Note: the PDK is modified. The flow below ran on IHP SG13G2 with a modified .lib file, in which the cells' delays, pin capacitances and power were randomly rescaled. The results are therefore not those of the original IHP SG13G2. The other PDK files (.lef, .gds, wire RC) are unchanged.

## src/rtl/rsi_pkg.sv

```systemverilog
// Shared types and constants for the RSI evaluation scheduler.
package rsi_pkg;
  localparam int NCH_DEF = 4;
  localparam int W_DEF   = 32;
  localparam int RSI_MAX = 100;

  typedef enum logic [1:0] {
    ST_IDLE   = 2'd0,
    ST_WAIT   = 2'd1,
    ST_REPORT = 2'd2
  } state_t;
endpackage

```

## src/rtl/rsi_rr_arb.sv

```systemverilog
// Round-robin arbiter: one-hot grant to the first requester after last_grant.
module rsi_rr_arb
  import rsi_pkg::*;
#(
  parameter int NCH = NCH_DEF
) (
  input  logic [NCH-1:0]         req,
  input  logic [$clog2(NCH)-1:0] last_grant,
  output logic [NCH-1:0]         grant
);
  localparam int CW = $clog2(NCH);

  logic [CW:0] cand;
  logic        found;

  // Scan last_grant+1 .. last_grant+NCH, wrapping modulo NCH.
  always_comb begin
    grant = '0;
    found = 1'b0;
    cand  = '0;
    for (int i = 1; i <= NCH; i++) begin
      cand = {1'b0, last_grant} + (CW+1)'(i);
      if (cand >= (CW+1)'(NCH)) cand = cand - (CW+1)'(NCH);
      if (!found && req[cand[CW-1:0]]) begin
        grant[cand[CW-1:0]] = 1'b1;
        found = 1'b1;
      end
    end
  end
endmodule

```

## src/rtl/rsi_sched.sv

```systemverilog
// Round-robin scheduler sharing one fixed-latency RSI evaluator among NCH channels.
module rsi_sched
  import rsi_pkg::*;
#(
  parameter int NCH = NCH_DEF,
  parameter int W   = W_DEF,
  parameter int LAT = 2
) (
  input  logic                   clk,
  input  logic                   rst_n,
  input  logic [NCH-1:0]         req_valid,
  input  logic [NCH*W-1:0]       req_rsi,
  output logic [NCH-1:0]         req_ready,
  output logic [W-1:0]           eval_rsi,
  input  logic                   eval_out1,
  input  logic                   eval_out2,
  output logic                   res_valid,
  output logic [$clog2(NCH)-1:0] res_ch,
  output logic                   res_out1,
  output logic                   res_out2,
  output logic                   res_err,
  output logic                   busy
);
  localparam int           CW      = $clog2(NCH);
  localparam logic [W-1:0] RSI_LIM = W'(RSI_MAX);
  localparam logic [3:0]   LAT_LD  = 4'(LAT);

  state_t        state, state_nxt;
  logic [CW-1:0] last_grant;
  logic [3:0]    cnt;
  logic [NCH-1:0] grant;
  logic [CW-1:0] gnt_idx;
  logic [W-1:0]  gnt_rsi;
  logic          xfer;
  logic          rsi_bad;

  rsi_rr_arb #(.NCH(NCH)) u_arb (
    .req        (req_valid),
    .last_grant (last_grant),
    .grant      (grant)
  );

  always_comb begin
    gnt_idx = '0;
    gnt_rsi = '0;
    for (int c = 0; c < NCH; c++) begin
      if (grant[c]) begin
        gnt_idx = CW'(c);
        gnt_rsi = req_rsi[c*W +: W];
      end
    end
  end

  assign rsi_bad = (gnt_rsi > RSI_LIM);

  // Grants are only offered from IDLE and never while reset is held.
  always_comb begin
    state_nxt = state;
    req_ready = '0;
    xfer      = 1'b0;
    unique case (state)
      ST_IDLE: begin
        req_ready = rst_n ? grant : '0;
        xfer      = |(req_valid & req_ready);
        if (xfer) state_nxt = rsi_bad ? ST_REPORT : ST_WAIT;
      end
      ST_WAIT:   if (cnt == 4'd1) state_nxt = ST_REPORT;
      ST_REPORT: state_nxt = ST_IDLE;
      default:   state_nxt = ST_IDLE;
    endcase
  end

  // Result fields change only on the edge entering REPORT, so they hold between reports.
  always_ff @(posedge clk or negedge rst_n) begin
    if (!rst_n) begin
      state      <= ST_IDLE;
      last_grant <= CW'(NCH-1);
      cnt        <= '0;
      eval_rsi   <= '0;
      res_ch     <= '0;
      res_out1   <= 1'b0;
      res_out2   <= 1'b0;
      res_err    <= 1'b0;
    end else begin
      state <= state_nxt;
      if (xfer) begin
        last_grant <= gnt_idx;
        if (rsi_bad) begin
          res_ch   <= gnt_idx;
          res_err  <= 1'b1;
          res_out1 <= 1'b0;
          res_out2 <= 1'b0;
        end else begin
          eval_rsi <= gnt_rsi;
          cnt      <= LAT_LD;
        end
      end else if (state == ST_WAIT) begin
        cnt <= cnt - 4'd1;
        if (cnt == 4'd1) begin
          res_ch   <= last_grant;
          res_out1 <= eval_out1;
          res_out2 <= eval_out2;
          res_err  <= 1'b0;
        end
      end
    end
  end

  assign res_valid = (state == ST_REPORT);
  assign busy      = (state != ST_IDLE);
endmodule

```

## config.mk

```make
export PLATFORM = ihp-sg13g2
export DESIGN_NAME = rsi_sched
export DESIGN_NICKNAME = d
export VERILOG_FILES = /design/src/rtl/rsi_pkg.sv /design/src/rtl/rsi_rr_arb.sv /design/src/rtl/rsi_sched.sv
export SDC_FILE = /design/constraint.sdc
export NUM_CORES = 1
export LEC_CHECK = 0
export ABC_AREA = 1
export ABC_CLOCK_PERIOD_IN_PS = 4500
export BUFFER_PORTS_ARGS = -buffer_cell sg13g2_buf_2
export CAP_MARGIN = 5
export CORE_AREA = 18 18 157 146
export CTS_BUF_LIST = sg13g2_buf_8
export DETAILED_ROUTE_END_ITERATION = 12
export DIE_AREA = 0 0 175 164
export LIB_FILES = /design/modified/sg13g2_stdcell_typ_1p20V_25C.lib
export PLACE_DENSITY = 0.58
export REMOVE_ABC_BUFFERS = 1
export SYNTH_ARGS = -nofsm -noshare
export SYNTH_HDL_FRONTEND = slang
export SYNTH_SLANG_ARGS = --single-unit
```

## constraint.sdc

```tcl
create_clock -name clk -period 4.5 [get_ports clk]
set_input_delay 0.9 -clock clk [delete_from_list [all_inputs] [get_ports clk]]
set_output_delay 0.9 -clock clk [all_outputs]
set_load 0.005 [all_outputs]
```

## ihp-sg13g2_excerpts/config.mk

```make
# Some lines of ihp-sg13g2/config.mk
# The design's config.mk overrides what is set with ?=.
export DONT_USE_CELLS += \
sg13g2_lgcp_1 \
sg13g2_sighold \
sg13g2_slgcp_1 \
sg13g2_dfrbp_2
export IO_PLACER_V ?= Metal2
export IO_PLACER_H ?= Metal3
export CORE_MARGIN ?= 17.5
export PLACE_DENSITY ?= 0.65
export MIN_ROUTING_LAYER    ?= Metal2
export MAX_ROUTING_LAYER    ?= Metal5
```

## ihp-sg13g2_excerpts/tech.lef

```lef
# Some lines of ihp-sg13g2/lef/sg13g2_tech.lef
LAYER Metal1
  TYPE ROUTING ;
  DIRECTION HORIZONTAL ;
  PITCH 0.42 ;
  WIDTH 0.16 ;
END Metal1
LAYER Metal2
  TYPE ROUTING ;
  DIRECTION VERTICAL ;
  PITCH 0.48 ;
  WIDTH 0.20 ;
END Metal2
LAYER Metal3
  TYPE ROUTING ;
  DIRECTION HORIZONTAL ;
  PITCH 0.42 ;
  WIDTH 0.20 ;
END Metal3
LAYER Metal4
  TYPE ROUTING ;
  DIRECTION VERTICAL ;
  PITCH 0.48 ;
  WIDTH 0.20 ;
END Metal4
LAYER Metal5
  TYPE ROUTING ;
  DIRECTION HORIZONTAL ;
  PITCH 0.42 ;
  WIDTH 0.20 ;
END Metal5
# Some lines of ihp-sg13g2/lef/sg13g2_stdcell.lef
SITE CoreSite
  CLASS CORE ;
  SIZE 0.48 BY 3.78 ;
END CoreSite
```

## ihp-sg13g2_excerpts/setRC.tcl

```tcl
# Some lines of ihp-sg13g2/setRC.tcl
# kohm/um and pF/um, for estimates until the routed wires are extracted.
set_layer_rc -layer Metal2 -resistance 2.53519E-03 -capacitance 1.69121E-04
set_layer_rc -layer Metal3 -resistance 1.54329E-03 -capacitance 1.82832E-04
set_layer_rc -layer Metal4 -resistance 6.31424E-04 -capacitance 1.66454E-04
set_layer_rc -layer Metal5 -resistance 6.84051E-04 -capacitance 8.57431E-05
set_wire_rc -signal -resistance 2.07259E-03 -capacitance 1.73072E-04
set_wire_rc -clock -resistance 2.48603E-03 -capacitance 1.44812E-04
```

## ihp-sg13g2_excerpts/modified/cells.lib

```liberty
/* Modified .lib (not the original IHP SG13G2 values) */
/* Excerpt of the modified library that the flow read. Cells: for some kinds of gate, the type with
   the most total area after synthesis of run 1. Some cells of the worst setup path after synthesis
   of run 1 are included. Some of that path's arcs have their delay table, with only the index
   points near the path's slews and loads. Where several tables fit an arc's edges, the slowest sets
   its delay; tables that set no delay on this path are left out. The other tables are samples, cut
   to their first index points. Other cells, attributes and tables are omitted. */
/* /design/modified/sg13g2_stdcell_typ_1p20V_25C.lib (modified) */
library (sg13g2_stdcell_typ_1p20V_25C) {
  delay_model : table_lookup;
  capacitive_load_unit (1,pf);
  leakage_power_unit : "1pW";
  time_unit : "1ns";
  voltage_unit : "1V";
  nom_voltage : 1.2;
  power_lut_template (POWER_7x7ds1) {
    variable_1 : input_transition_time;
    variable_2 : total_output_net_capacitance;
  }
  lu_table_template (TIMING_DELAY_7x7ds1) {
    variable_1 : input_net_transition;
    variable_2 : total_output_net_capacitance;
  }
  power_lut_template (passive_POWER_7x1ds1) {
    variable_1 : input_transition_time;
  }
  cell (sg13g2_a21oi_1) {
    area : 9.072;
    cell_leakage_power : 141.951;
    pin (Y) {
      direction : "output";
      function : "!((A1*A2)+B1)";
      timing () {
        related_pin : "B1";
        timing_sense : negative_unate;
        timing_type : combinational;
        when : "(A1 * !A2)";
        cell_fall (TIMING_DELAY_7x7ds1) {
          index_1 ("0.0186, 0.0966");
          index_2 ("0.001, 0.0234, 0.039");
          values ( \
            "0.0284942, 0.095172, 0.139622", \
            "0.0563821, 0.154269, 0.202601" \
          );
        }
      }
      internal_power () {
        related_pin : "B1";
        rise_power (POWER_7x7ds1) {
          index_1 ("0.0186, 0.0966, 0.174");
          index_2 ("0.001, 0.0234");
          values ( \
            "0.0020284, 0.00243311", \
            "0.00197463, 0.00220801", \
            "0.00211392, 0.00213877" \
          );
        }
      }
    }
    pin (A1) {
      direction : "input";
      capacitance : 0.00322489;
    }
    pin (A2) {
      direction : "input";
      capacitance : 0.00326295;
    }
    pin (B1) {
      direction : "input";
      capacitance : 0.00307977;
    }
  }
  cell (sg13g2_a21oi_2) {
    area : 14.5152;
    pin (Y) {
      direction : "output";
      function : "!((A1*A2)+B1)";
      timing () {
        related_pin : "A1";
        timing_sense : negative_unate;
        timing_type : combinational;
        cell_rise (TIMING_DELAY_7x7ds1) {
          index_1 ("0.0186, 0.0966, 0.174");
          index_2 ("0.001, 0.0468");
          values ( \
            "0.0546422, 0.228506", \
            "0.0861413, 0.269943", \
            "0.102707, 0.304667" \
          );
        }
      }
    }
    pin (A1) {
      direction : "input";
      capacitance : 0.00621995;
    }
    pin (A2) {
      direction : "input";
      capacitance : 0.0065059;
    }
    pin (B1) {
      direction : "input";
      capacitance : 0.00603492;
    }
  }
  cell (sg13g2_buf_8) {
    area : 23.5872;
    cell_leakage_power : 817.374;
    pin (X) {
      direction : "output";
      function : "A";
      timing () {
        related_pin : "A";
        timing_sense : positive_unate;
        timing_type : combinational;
        cell_fall (TIMING_DELAY_7x7ds1) {
          index_1 ("0.0186, 0.0966, 0.174, 0.3294");
          index_2 ("0.001, 0.1872");
          values ( \
            "0.103387, 0.210878", \
            "0.164325, 0.2738", \
            "0.204897, 0.317921", \
            "0.263505, 0.384546" \
          );
        }
      }
    }
    pin (A) {
      direction : "input";
      capacitance : 0.00839446;
    }
  }
  cell (sg13g2_dfrbpq_1) {
    area : 48.9888;
    cell_leakage_power : 592.199;
    pin (Q) {
      direction : "output";
      function : "IQ";
      timing () {
        related_pin : "CLK";
        timing_sense : non_unate;
        timing_type : rising_edge;
        cell_rise (TIMING_DELAY_7x7ds1) {
          index_1 ("0.0186, 0.0966");
          index_2 ("0.001, 0.0234");
          values ( \
            "0.167254, 0.237065", \
            "0.207455, 0.277881" \
          );
        }
      }
    }
    pin (CLK) {
      direction : "input";
      capacitance : 0.00238192;
      internal_power () {
        rise_power (passive_POWER_7x1ds1) {
          index_1 ("0.0186, 0.0966, 0.174");
          values ( \
            "0.0124829, 0.0120464, 0.0120762" \
          );
        }
      }
    }
    pin (D) {
      direction : "input";
      capacitance : 0.00122087;
    }
    pin (RESET_B) {
      direction : "input";
      capacitance : 0.00437453;
    }
    ff (IQ,IQN) {
      clear : "RESET_B'";
      clocked_on : "CLK";
      next_state : "D";
    }
  }
  cell (sg13g2_inv_1) {
    area : 5.4432;
    cell_leakage_power : 52.2927;
    pin (Y) {
      direction : "output";
      function : "!(A)";
      timing () {
        related_pin : "A";
        timing_sense : negative_unate;
        timing_type : combinational;
        cell_fall (TIMING_DELAY_7x7ds1) {
          index_1 ("0.0186, 0.0966, 0.174");
          index_2 ("0.001, 0.0234");
          values ( \
            "0.0332059, 0.120487", \
            "0.0662726, 0.196809", \
            "0.0841794, 0.253665" \
          );
        }
      }
      internal_power () {
        related_pin : "A";
        rise_power (POWER_7x7ds1) {
          index_1 ("0.0186, 0.0966, 0.174");
          index_2 ("0.001, 0.0234, 0.039");
          values ( \
            "0.00153355, 0.00197206, 0.00196603", \
            "0.0015331, 0.00172796, 0.00180539", \
            "0.00171841, 0.0016717, 0.00171847" \
          );
        }
      }
    }
    pin (A) {
      direction : "input";
      capacitance : 0.00237998;
    }
  }
  cell (sg13g2_mux2_1) {
    area : 18.144;
    cell_leakage_power : 248.802;
    pin (X) {
      direction : "output";
      function : "(!S*A0)+(S*A1)";
      timing () {
        related_pin : "A0";
        timing_sense : positive_unate;
        timing_type : combinational;
        cell_rise (TIMING_DELAY_7x7ds1) {
          index_1 ("0.0186, 0.0966");
          index_2 ("0.001, 0.0234");
          values ( \
            "0.0956479, 0.181146", \
            "0.138643, 0.224544" \
          );
        }
      }
    }
    pin (A0) {
      direction : "input";
      capacitance : 0.0025303;
    }
    pin (A1) {
      direction : "input";
      capacitance : 0.002625;
    }
    pin (S) {
      direction : "input";
      capacitance : 0.00459578;
    }
  }
  cell (sg13g2_nand2_1) {
    area : 7.2576;
    cell_leakage_power : 65.8089;
    pin (Y) {
      direction : "output";
      function : "!(A*B)";
    }
    pin (A) {
      direction : "input";
      capacitance : 0.00323224;
    }
    pin (B) {
      direction : "input";
      capacitance : 0.00333549;
    }
  }
  cell (sg13g2_nand2b_1) {
    area : 9.072;
    pin (Y) {
      direction : "output";
      function : "!(!A_N*B)";
      timing () {
        related_pin : "B";
        timing_sense : negative_unate;
        timing_type : combinational;
        cell_rise (TIMING_DELAY_7x7ds1) {
          index_1 ("0.0186, 0.0966");
          index_2 ("0.001, 0.0234, 0.039");
          values ( \
            "0.0494362, 0.171021, 0.253092", \
            "0.0989211, 0.252935, 0.337046" \
          );
        }
      }
    }
    pin (A_N) {
      direction : "input";
      capacitance : 0.00251124;
    }
    pin (B) {
      direction : "input";
      capacitance : 0.00338841;
    }
  }
  cell (sg13g2_nor2_1) {
    area : 7.2576;
    cell_leakage_power : 98.679;
    pin (Y) {
      direction : "output";
      function : "!(A+B)";
    }
    pin (A) {
      direction : "input";
      capacitance : 0.00276702;
    }
    pin (B) {
      direction : "input";
      capacitance : 0.00265634;
    }
  }
  cell (sg13g2_nor2_2) {
    area : 10.8864;
    pin (Y) {
      direction : "output";
      function : "!(A+B)";
      timing () {
        related_pin : "B";
        timing_sense : negative_unate;
        timing_type : combinational;
        cell_fall (TIMING_DELAY_7x7ds1) {
          index_1 ("0.0186, 0.0966, 0.174");
          index_2 ("0.0234, 0.039, 0.0648");
          values ( \
            "0.0795094, 0.108642, 0.156575", \
            "0.145373, 0.182765, 0.237046", \
            "0.188483, 0.236312, 0.301205" \
          );
        }
      }
    }
    pin (A) {
      direction : "input";
      capacitance : 0.00528102;
    }
    pin (B) {
      direction : "input";
      capacitance : 0.00509993;
    }
  }
  cell (sg13g2_xnor2_1) {
    area : 14.5152;
    cell_leakage_power : 169.447;
    pin (Y) {
      direction : "output";
      function : "!(A^B)";
      timing () {
        related_pin : "A";
        timing_sense : non_unate;
        timing_type : combinational;
        cell_rise (TIMING_DELAY_7x7ds1) {
          index_1 ("0.0186, 0.0966");
          index_2 ("0.001, 0.0234");
          values ( \
            "0.0951932, 0.326226", \
            "0.143391, 0.38252" \
          );
        }
      }
    }
    pin (A) {
      direction : "input";
      capacitance : 0.00466609;
    }
    pin (B) {
      direction : "input";
      capacitance : 0.0042233;
    }
  }
}
```

(results with the modified .lib)
-- The excerpt's cells in the synthesized netlist of run 1
- instances and area (cell type ; number ; area (um^2)):
    dfrbpq_1 ; 45 ; 2204.5
    a21oi_1 ; 105 ; 952.6
    inv_1 ; 86 ; 468.1
    nor2_1 ; 53 ; 384.7
    nand2_1 ; 37 ; 268.5
    buf_8 ; 7 ; 165.1
    nor2_2 ; 14 ; 152.4
    a21oi_2 ; 5 ; 72.6
    xnor2_1 ; 2 ; 29.0
    mux2_1 ; 1 ; 18.1
    nand2b_1 ; 1 ; 9.1
    other types (14) ; 111 ; 1243.7
    all cells ; 467 ; 5968.4

-- Worst setup path after synthesis of run 1, arc by arc
OpenSTA, ideal clock, no wires.
- path kind: in2reg
- input arrival: 0.9000 ns
- arcs (cell type ; timing arc ; edges ; input slew (ns) ; load capacitance (pF) ; cell delay (ns)):
    inv_1 ; A to Y ; rise to fall ; 0.0000 ; 0.0052 ; 0.0396
    nor2_1 ; B to Y ; fall to rise ; 0.0316 ; 0.0027 ; 0.0830
    nor2_1 ; A to Y ; rise to fall ; 0.0838 ; 0.0052 ; 0.1000
    nor2_1 ; B to Y ; fall to rise ; 0.0657 ; 0.0052 ; 0.1265
    nor2_2 ; A to Y ; rise to fall ; 0.1168 ; 0.0143 ; 0.1342
    nand2b_1 ; B to Y ; fall to rise ; 0.0875 ; 0.0052 ; 0.1215
    nor2_2 ; B to Y ; rise to fall ; 0.0926 ; 0.0248 ; 0.1452
    a21oi_2 ; A1 to Y ; fall to rise ; 0.1135 ; 0.0255 ; 0.1904
    nand2_2 ; A to Y ; rise to fall ; 0.1716 ; 0.0082 ; 0.1569
    buf_8 ; A to X ; fall to fall ; 0.1172 ; 0.0424 ; 0.1996
    buf_16 ; A to X ; fall to fall ; 0.0567 ; 0.0456 ; 0.1463
    a22oi_1 ; A1 to Y ; fall to rise ; 0.0421 ; 0.0033 ; 0.0974
    nand2_1 ; A to Y ; rise to fall ; 0.0869 ; 0.0050 ; 0.1316
    nor2_2 ; B to Y ; fall to rise ; 0.0992 ; 0.0033 ; 0.1007
    nand2_1 ; A to Y ; rise to fall ; 0.0787 ; 0.0050 ; 0.1264
    nor2_2 ; B to Y ; fall to rise ; 0.0964 ; 0.0064 ; 0.1187
    nand2_2 ; A to Y ; rise to fall ; 0.0968 ; 0.0080 ; 0.1272
    nor3_2 ; B to Y ; fall to rise ; 0.0956 ; 0.0096 ; 0.2138
    nand2_2 ; A to Y ; rise to fall ; 0.1763 ; 0.0369 ; 0.3310
    buf_8 ; A to X ; fall to fall ; 0.2672 ; 0.0376 ; 0.2632
    nor2b_2 ; A to Y ; fall to rise ; 0.0652 ; 0.0032 ; 0.0832
    a21oi_1 ; B1 to Y ; rise to fall ; 0.0673 ; 0.0012 ; 0.0468
- arrival: 3.9834 ns
- data required time: 4.3650 ns
- path slack: 0.3817 ns

(results with the modified .lib)
==> impl_metrics.csv, run 1 <==
group,metric,value,unit
placed_design,port_buffers,178,
yosys,synth_area,0.00597,mm^2
cts,htreeDepth,3,
cts,cts_root_buffer,"buf_8",
finish,layout_commonest_cell,"buf_2",
die,initial_core_util,0.345,
timing,worst_pin_slew,0.390,ns
detailed_routing,vias,3783,
detailed_routing,drtIter0Drc,202,
power,p_clk_frac,0.106,
finish,fin_nets,858,
timing,finalSetupViolCount,0,
cts,clk_pin_slew,0.05,ns
placed_design,hpwl,15.7,mm
global_routing,antenna_found_initial,0,
die,io_pins,179,
yosys,ys_top_cells_by_area,"dfrbpq_1 37%, a21oi_1 16%, inv_1 7.8%, nor2_1 6.4%, nor2b_1 5.2%",
yosys,synth_cells,467,
yosys,yosysWarnings,1,
placed_design,globalplace.congestion,0.553,
setup_path,path_max_fanout,7,
finish,n_antenna_cell,0,
timing,relSlewSlack,0.844,
yosys,synth_cell_types,25,
yosys,synth_top_area_frac,0.369,
detailed_routing,via_per_inst,5.23,
setup_path,end_kind,"flop",
detailed_routing,route.detailed.drc,0,
cts,hold_buffers,0,
yosys,yosys.area.top_type,"dfrbpq_1",
die,core-area,0.0173,mm^2
die,die_h,164,um
setup_path,reg2reg_to,"eval_rsi[4]$_DFFE_PN0P_",
timing,setup_tns,0,ns
detailed_routing,wirelength,18.5,mm
setup_path,crit_type,"primary input to flop",
timing,finalWorstSetupSlack,0.183,ns
run,maxCapViolCount,0,
finish,fin_util,0.509,
setup_path,r2r_cells,21,
power,p_int,1.47,mW
die,die_w,175,um
finish,drive_gt1_frac,0.426,
setup_path,crit_start,"req_valid[3]",
power,vdd_drop_max,5.63,mV
finish,fill_cells,1047,
timing,min_period,4.32,ns
power,power.switching,952,uW
timing,rsz0062_at_grt,"true",
worst_hold_path,hold_start,"eval_rsi[24]$_DFFE_PN0P_",
finish,final_cell_mix,"182 x buf_2, 99 x a21oi_1, 85 x inv_1, 54 x buf_1, 45 x dfrbpq_1",
timing,fmax,232,MHz
global_routing,grt_max_degree,9,
setup_path,worstPathRequired,4.68,ns
status,status,"complete, no violations",
detailed_routing,ant_nets,0,
global_routing,grt_pass1_vias,3875,
cts,clock_path_buffers,2,
cts,numCtsBuffers,9,
power,pwr-share-comb,0.627,
die,die-area,0.0287,mm^2
cts,clk_latency,0.31,ns
worst_hold_path,min_path_type,"flop to flop",
setup_path,r2r-start,"last_grant[0]$_DFFE_PN1P_",
placed_design,dp_slack,-0.361,ns
global_routing,overflow,0,
yosys,ys_seq_area_frac,0.369,
global_routing,grt_pass1_wl,27.1,mm
die,placementRows,33,
setup_path,cp-endpoint,"eval_rsi[4]$_DFFE_PN0P_",
power,p_seq_frac,0.267,
yosys,ys_ff_latch,45,
power,switching_share,0.392,
timing,fin_skew,0.00486,ns
power,power.density_cell_area,275,mW/mm^2
power,p_leak,706,nW
detailed_routing,wire_per_inst,25.5,um
finish,multi_input_area,0.00303,mm^2
setup_path,rrSetupSlack,0.26,ns
timing,hold_violations,0,
finish,regArea,0.00220,mm^2
setup_path,worst_setup_path_start_kind,"primary input",
timing,drv_slew,0,
setup_path,arrival,4.49,ns
cts,cts_tree,"built",
die,taps,0,
timing,finalCritPeriodShare,0.959,
global_routing,grt_usage,0.0841,
yosys,avgSynthCellArea,12.8,um^2
finish,syn_to_final_growth,47.7,%
detailed_routing,dr.pass1.iters,4,
cts,cts_sinks,45,
timing,hold_ws,0.337,ns
timing,drv_fanout,0,
routing by layer:
metal / wire, um / GRT usage / vias to the layer above
Metal4: 607 / 0.00227 / 0
Metal1: - / - / 2044
Metal2: 10900 / 0.232 / 1670
Metal3: 6980 / 0.118 / 69
Metal5: 0 / 0 / -
cell type report:
type,count,share of cell area
clock inverters,3,0.00185
flip-flops and latches,45,0.250
repair buffers,264,0.317
inverters,90,0.0628
multi-input cells,312,0.344
clock buffers,9,0.0241
flip-flops by register name, summed over array words and instances, names as in the netlist:
signal,count
res_err,1
eval_rsi,32
cnt,4
state,2
res_out2,1
res_out1,1
last_grant,2
res_ch,2
synthesized netlist by cell type:
master,instances
nor2b_1,34
buf_16,2
nor2_2,14
nor3_1,14
nand2_1,37
mux2_1,1
inv_2,1
buf_2,3
a21oi_1,105
buf_4,8
xnor2_1,2
inv_4,1
nor2_1,53
inv_1,86
nor3_2,2
xor2_1,1
a22oi_1,27
a21oi_2,5
nand2b_1,1
buf_8,7
inv_8,2
dfrbpq_1,45
nor2b_2,3
nand4_1,1
nand2_2,12
stage by stage:
stage                     instances  power (mW)  instance area (um^2)
after floorplan                 447        1.36                  5570
after global placement          698        1.92                  7890
after detailed placement        698        1.93                  7890
after CTS                       710        2.19                  8130
after global routing            723        2.61                  8820
final                           723        2.43                  8820
critical path: stages:
cell      delay, ns
buf_16         0.09
nor2_2         0.10
buf_1          0.17
nor2_2         0.10
nor2_2         0.12
nand2b_1       0.19
nor2_2         0.17
nand2_2        0.18
nand2_2        0.27
buf_8          0.25
a21oi_1        0.15
nand2_1        0.16
nor2_2         0.14
nand2_2        0.16
nor2_2         0.14
nand2_2        0.16
nor3_2         0.24
nand2_2        0.25
buf_8          0.23
buf_8          0.14
nor2_2         0.10
a21oi_1        0.07
cell families (layout without fill, tap and decap cells):
group / after synthesis / count (layout) / synth area share
compound gates: 137 / 137 / 0.221
xor+xnor: 3 / 3 / 0.00730
buf+inv: 110 / 366 / 0.154
flops: 45 / 45 / 0.369
mux: 1 / 1 / 0.00304
simple gates: 171 / 171 / 0.245
worst min-delay path by stage:
stage / end / slack (ns) / cells after the start
finish: eval_rsi[24]$_DFFE_PN0P_ / 0.34 / 1
global route: eval_rsi[24]$_DFFE_PN0P_ / 0.35 / 1
CTS: eval_rsi[15]$_DFFE_PN0P_ / 0.34 / 1
detailed placement: eval_rsi[15]$_DFFE_PN0P_ / 0.33 / 1
global placement: eval_rsi[20]$_DFFE_PN0P_ / 0.33 / 1
floorplan: eval_rsi[10]$_DFFE_PN0P_ / 0.33 / 1
power by group through the flow:
stage          logic (mW)  registers [mW]  clock network, mW
2_1_floorplan       0.704           0.660                  0
3_3_place_gp         1.26           0.656                  0
3_5_place_dp         1.27           0.656                  0
4_1_cts              1.29           0.647              0.262
5_1_grt              1.68           0.648              0.279
6_report             1.52           0.648              0.258
timing repair:
action	in CTS	in global routing
pin swaps	0	27
hold endpoints to repair	0	0
setup buffers	0	14
gates resized for setup	3	84
cloned	0	0
endpoints found under the setup margin	5	45
(Power assumes the default switching activity.)
==> run 2: changes to the inputs <==
==> constraint.sdc (replaced) <==
create_clock -name clk -period 4.5 [get_ports clk]
set_input_delay 0.9 -clock clk [delete_from_list [all_inputs] [get_ports clk]]
set_output_delay 0.9 -clock clk [all_outputs]
set_load 0.01 [all_outputs]
(results with the modified .lib)
==> impl_metrics.csv, run 2 (synthesis results as in run 1) <==
group,metric,value,unit
timing,hold_violations,0,
cts,clk_pin_slew,0.05,ns
detailed_routing,wirelength,18.7,mm
die,die-area,0.0287,mm^2
setup_path,worstPathRequired,4.68,ns
power,vdd_drop_max,6.38,mV
placed_design,dp.cells,697,
finish,fill_cells,1098,
setup_path,slowest_stage,"buf_4",
die,core-area,0.0173,mm^2
finish,reg_top3,"eval_rsi: 32 flops, cnt: 4 flops",
finish,n_antenna_cell,0,
placed_design,dp_slack,-0.415,ns
power,p_leak,695,nW
global_routing,grt_usage,0.0835,
timing,fmax,231,MHz
cts,clk_latency,0.30,ns
setup_path,arrival,4.51,ns
setup_path,path_max_fanout,8,
detailed_routing,via_per_inst,5.36,
global_routing,grt_pass1_wl,27.0,mm
finish,fin_util,0.511,
cts,cts_root_buffer,"buf_8",
setup_path,crit_type,"primary input to flop",
worst_hold_path,min_path_type,"flop to flop",
placed_design,hpwl,15.7,mm
global_routing,overflow,0,
finish,regMostFlops,"eval_rsi",
finish,fin_nets,866,
timing,drv_fanout,0,
timing,drv_slew,0,
die,placementRows,33,
cts,cts_tree,"built",
timing,finalWorstSetupSlack,0.170,ns
die,io_pins,179,
detailed_routing,route.detailed.drc,0,
die,die_h,164,um
setup_path,worst_setup_path_start_kind,"primary input",
global_routing,antenna_found_initial,0,
global_routing,grt_max_degree,9,
finish,largest_register_ffs,32,
detailed_routing,dr.pass1.iters,4,
run,maxCapViolCount,0,
setup_path,end_kind,"flop",
detailed_routing,drtIter0Drc,222,
timing,relSlewSlack,0.856,
power,power.density_cell_area,287,mW/mm^2
cts,cts_sinks,45,
finish,drive_gt1_frac,0.447,
timing,finalSetupViolCount,0,
status,status,"complete, no violations",
timing,setup_tns,0,ns
detailed_routing,wire_per_inst,25.6,um
timing,min_period,4.33,ns
die,taps,0,
finish,layout_commonest_cell,"buf_2",
detailed_routing,vias,3917,
cts,hold_buffers,0,
detailed_routing,ant_nets,0,
global_routing,grt_pass1_vias,3936,
setup_path,crit_path_max_incr_delay,0.26,ns
timing,fin_skew,0.00434,ns
die,initial_core_util,0.345,
finish,instances_no_fill,731,
cts,clock_path_buffers,2,
die,die_w,175,um
timing,finalCritPeriodShare,0.962,
timing,worst_pin_slew,0.361,ns
finish,syn_to_final_growth,48.3,%
placed_design,port_buffers,178,
cts,htreeDepth,3,
cts,numCtsBuffers,9,
placed_design,globalplace.congestion,0.555,
finish,final_cell_mix,"186 x buf_2, 93 x a21oi_1, 84 x inv_1, 62 x buf_1, 45 x dfrbpq_1",
[run 2: path summary, 6_finish.rpt]
kind                                           startpoint                  endpoint  slack, ns  cells past startpoint
worst max-delay path                         req_valid[0]  eval_rsi[29]$_DFFE_PN0P_       0.17                     25
worst min-delay path             eval_rsi[24]$_DFFE_PN0P_  eval_rsi[24]$_DFFE_PN0P_       0.34                      1
worst max register to register  last_grant[0]$_DFFE_PN1P_  eval_rsi[29]$_DFFE_PN0P_       0.27                     22
worst min register to register   eval_rsi[24]$_DFFE_PN0P_  eval_rsi[24]$_DFFE_PN0P_       0.34                      1
max in group asynchronous                           rst_n  eval_rsi[10]$_DFFE_PN0P_       2.35                      4
min in group asynchronous                           rst_n   eval_rsi[7]$_DFFE_PN0P_       0.97                      1
[run 2: where the power goes]
group	internal (mW)	switching (mW)
sequential	0.633	0.0155
combinational	0.739	0.900
clock	0.165	0.0902
[run 2: per-layer routing]
metal   vias to the layer above  wire length (um)  global-route usage
Metal5                        -                 0                   0
Metal4                        0               479             0.00146
Metal3                       85              7110               0.117
Metal2                     1780             11100               0.231
Metal1                     2052                 -                   -
[run 2: cell type report]
cell class / instances / area (um^2) / share of cell area
Inverter: 90 / 559 / 0.0631
Sequential cell: 45 / 2200 / 0.249
Multi-Input combinational cell: 312 / 3110 / 0.351
Clock buffer: 9 / 212 / 0.0240
Clock inverter: 3 / 16.3 / 0.00185
Timing Repair Buffer: 272 / 2750 / 0.311
[run 2: through the flow]
step                      hold WS, ns  area [um^2]  power, mW
after global placement          0.327         7870       1.92
after global routing            0.350         8850       2.72
after detailed placement        0.328         7870       1.93
after CTS                       0.342         8160       2.21
final                           0.339         8850       2.54
after floorplan                 0.341         5570       1.37
[run 2: critical path, delay by kind of cell]
family,cells,cell delay (ns)
AND/OR/NAND/NOR,12,1.98
AO/OA/AOI/OAI,4,0.42
buffers and inverters,9,1.23
[run 2: repair_timing]
action,in CTS,in global routing
gates resized for setup,1,100
pin swaps,3,37
setup endpoints to repair,13,46
endpoints found under the hold margin,0,0
gates cloned,0,0
setup buffers,6,20
==> run 3: changes to the inputs <==
--- a/config.mk
+++ b/config.mk
@@ -9,13 +9,14 @@
 export ABC_CLOCK_PERIOD_IN_PS = 4500
 export BUFFER_PORTS_ARGS = -buffer_cell sg13g2_buf_2
 export CAP_MARGIN = 5
-export CORE_AREA = 18 18 157 146
+export CORE_AREA = 18 18 155 145
 export CTS_BUF_LIST = sg13g2_buf_8
 export DETAILED_ROUTE_END_ITERATION = 12
-export DIE_AREA = 0 0 175 164
+export DIE_AREA = 0 0 173 163
 export LIB_FILES = /design/modified/sg13g2_stdcell_typ_1p20V_25C.lib
 export PLACE_DENSITY = 0.58
 export REMOVE_ABC_BUFFERS = 1
 export SYNTH_ARGS = -nofsm -noshare
 export SYNTH_HDL_FRONTEND = slang
+export SYNTH_HIERARCHICAL = 1
 export SYNTH_SLANG_ARGS = --single-unit
(results with the modified .lib)
==> impl_metrics.csv, run 3 <==
group,metric,value,unit
yosys,muxShareOfSynthArea,0.0125,
setup_path,path_buf_inv,13,
global_routing,grt_max_degree,9,
finish,regMostFlops,"eval_rsi",
yosys,synth_area,0.00581,mm^2
worst_hold_path,min_path_type,"flop to flop",
cts,numCtsBuffers,9,
yosys,synthFlopType,"dfrbpq_1",
timing,finalSetupViolCount,42,
timing,setup_tns,-6.01,ns
placed_design,dp.cells,691,
timing,worst_pin_slew,0.357,ns
yosys,yosysMostFrequentCell,"nor2_1",
finish,syn_to_final_growth,54.0,%
power,p_leak,677,nW
yosys,synth-xor-area-share,0.0100,
placed_design,port_buffers,178,
timing,rsz0062_at_grt,"true",
power,fin_total_pwr,2.71,mW
detailed_routing,route.detailed.drc,0,
power,power.density_cell_area,303,mW/mm^2
yosys,synthSimpleGateAreaFrac,0.294,
yosys,ys_ff_latch,45,
setup_path,critPathTopFamily,"simple AND/OR/NAND/NOR gates",
global_routing,grt_usage,0.0823,
yosys,ys_top_cells_by_area,"dfrbpq_1 38%, nor2b_1 8.9%, a21oi_1 8.0%, nor2_1 7.8%, a22oi_1 7.7%",
yosys,yosysWarnings,4,
die,die_w,173,um
yosys,synthTopCellsByCount,"62 x nor2_1, 57 x nor2b_1, 51 x a21oi_1, 51 x nand2_1, 48 x inv_1",
timing,fin_skew,0.00404,ns
die,die_h,163,um
timing,hold_violations,0,
yosys,ys_seq_area_frac,0.380,
global_routing,grt_pass1_wl,26.8,mm
setup_path,worstPathRequired,4.67,ns
yosys,synth_top_area_frac,0.380,
timing,finalWorstSetupSlack,-0.199,ns
die,initial_core_util,0.341,
finish,reg_top3,"eval_rsi: 32 flops, cnt: 4 flops",
status,violations,"negative setup slack",
detailed_routing,wire_per_inst,24.4,um
timing,relSlewSlack,0.858,
global_routing,grt_pass1_vias,4019,
yosys,synth_comb_area_leader,"simple AND/OR/NAND/NOR gates",
die,taps,0,
timing,min_period,4.70,ns
setup_path,slowest_stage,"buf_8",
cts,clock_path_buffers,2,
timing,fmax,213,MHz
detailed_routing,wirelength,17.6,mm
yosys,yosys.area.top_type,"dfrbpq_1",
yosys,synth_cell_types,27,
finish,final_cell_mix,"187 x buf_2, 74 x buf_1, 54 x nor2b_1, 45 x dfrbpq_1",
finish,fin_nets,855,
setup_path,crit_path_max_incr_delay,0.22,ns
setup_path,path_max_fanout,8,
finish,n_antenna_cell,0,
cts,htreeDepth,3,
cts,clk_latency,0.30,ns
detailed_routing,via_per_inst,5.32,
timing,drv_slew,0,
setup_path,crit_type,"primary input to flop",
yosys,synth_cells,443,
global_routing,overflow,0,
setup_path,worst_setup_path_start_kind,"primary input",
cts,hold_buffers,0,
setup_path,arrival,4.87,ns
placed_design,dp_slack,-0.668,ns
status,status,"finished with violations",
die,core-area,0.0170,mm^2
placed_design,globalplace.congestion,0.578,
power,vdd_drop_max,16.3,mV
finish,largest_register_ffs,32,
detailed_routing,dr.pass1.iters,5,
global_routing,antenna_found_initial,0,
detailed_routing,ant_nets,0,
die,io_pins,179,
finish,instances_no_fill,720,
yosys,synth-compound-area-share,0.185,
cts,clk_pin_slew,0.04,ns
timing,drv_fanout,0,
die,die-area,0.0282,mm^2
timing,finalCritPeriodShare,1.04,
detailed_routing,drtIter0Drc,182,
run,maxCapViolCount,0,
cts,cts_sinks,45,
placed_design,hpwl,14.5,mm
finish,layout_commonest_cell,"buf_2",
die,placementRows,33,
cts,cts_tree,"built",
setup_path,end_kind,"flop",
cts,cts_root_buffer,"buf_8",
detailed_routing,vias,3827,
yosys,avgSynthCellArea,13.1,um^2
finish,drive_gt1_frac,0.447,
run 3: cell count changes after synthesis, sizes merged, moves of 2 or more:
cell | previous run | this run
o21ai | 0 | 15
inv | 90 | 55
and2 | 0 | 2
nand3 | 0 | 5
nand2 | 49 | 60
nor2b | 37 | 58
nor3 | 16 | 8
nor2 | 67 | 70
mux2 | 1 | 4
a22oi | 27 | 41
a21oi | 110 | 53
run 3: path summary, 6_finish.rpt:
check                                            to  slack (ns)  cells past startpoint                       from
setup reg to reg           eval_rsi[21]$_DFFE_PN0P_        0.01                     31  last_grant[0]$_DFFE_PN1P_
hold reg to reg            eval_rsi[20]$_DFFE_PN0P_        0.34                      1   eval_rsi[20]$_DFFE_PN0P_
max in group asynchronous   eval_rsi[0]$_DFFE_PN0P_        2.00                      5                      rst_n
setup / recovery           eval_rsi[21]$_DFFE_PN0P_       -0.20                     31               req_valid[3]
min in group asynchronous  eval_rsi[11]$_DFFE_PN0P_        0.88                      1                      rst_n
hold / removal             eval_rsi[20]$_DFFE_PN0P_        0.34                      1   eval_rsi[20]$_DFFE_PN0P_
run 3: worst register-to-register path: cells and delay by family, from the launching register on:
| kind | cells | stage delay (ns) |
|---|---|---|
| AO/OA/AOI/OAI | 3 | 0.32 |
| buffers and inverters | 13 | 1.84 |
| flip-flops | 1 | 0.19 |
| AND/OR/NAND/NOR | 15 | 2.05 |
run 3: stage by stage:
stage	area (um^2)	util	hold WS, ns
after floorplan	5430	-	0.351
after global placement	7920	0.466	0.325
after detailed placement	7920	0.466	0.329
after CTS	8570	0.504	0.342
after global routing	8940	0.526	0.350
final	8940	0.526	0.340
run 3: area by class of cell:
| cell class | instances | area (um^2) |
|---|---|---|
| clock inverter | 3 | 16.3 |
| inverter | 55 | 370 |
| clock buffer | 9 | 212 |
| timing repair buffer | 286 | 2970 |
| fill | 1031 | 8060 |
| multi-input combinational | 322 | 3170 |
| sequential | 45 | 2200 |
run 3: repair_timing:
action	CTS	global route
setup buffers	11	9
hold endpoints to repair	0	0
resized for setup	51	63
pin swaps	14	28
endpoints found under the setup margin	45	48
gates cloned	0	0
run 3: report_power, final:
group | internal [mW] | total (mW) | switching (mW)
logic | 0.809 | 1.79 | 0.977
clock network | 0.165 | 0.253 | 0.0877
registers | 0.659 | 0.673 | 0.0141
run 3: cells by family (layout without fill, tap and decap cells):
kind of cell / after synthesis / after routing
simple gates: 205 / 205
compound gates: 109 / 109
buf+inv: 76 / 353
flops: 45 / 45
xor+xnor: 4 / 4
mux: 4 / 4
run 3: layer usage:
metal   up-vias  wire, um  track usage
Metal4        0       414            0
Metal2     1707     10400        0.228
Metal5        -         0            0
Metal3       83      6770        0.117
Metal1     2037         -            -
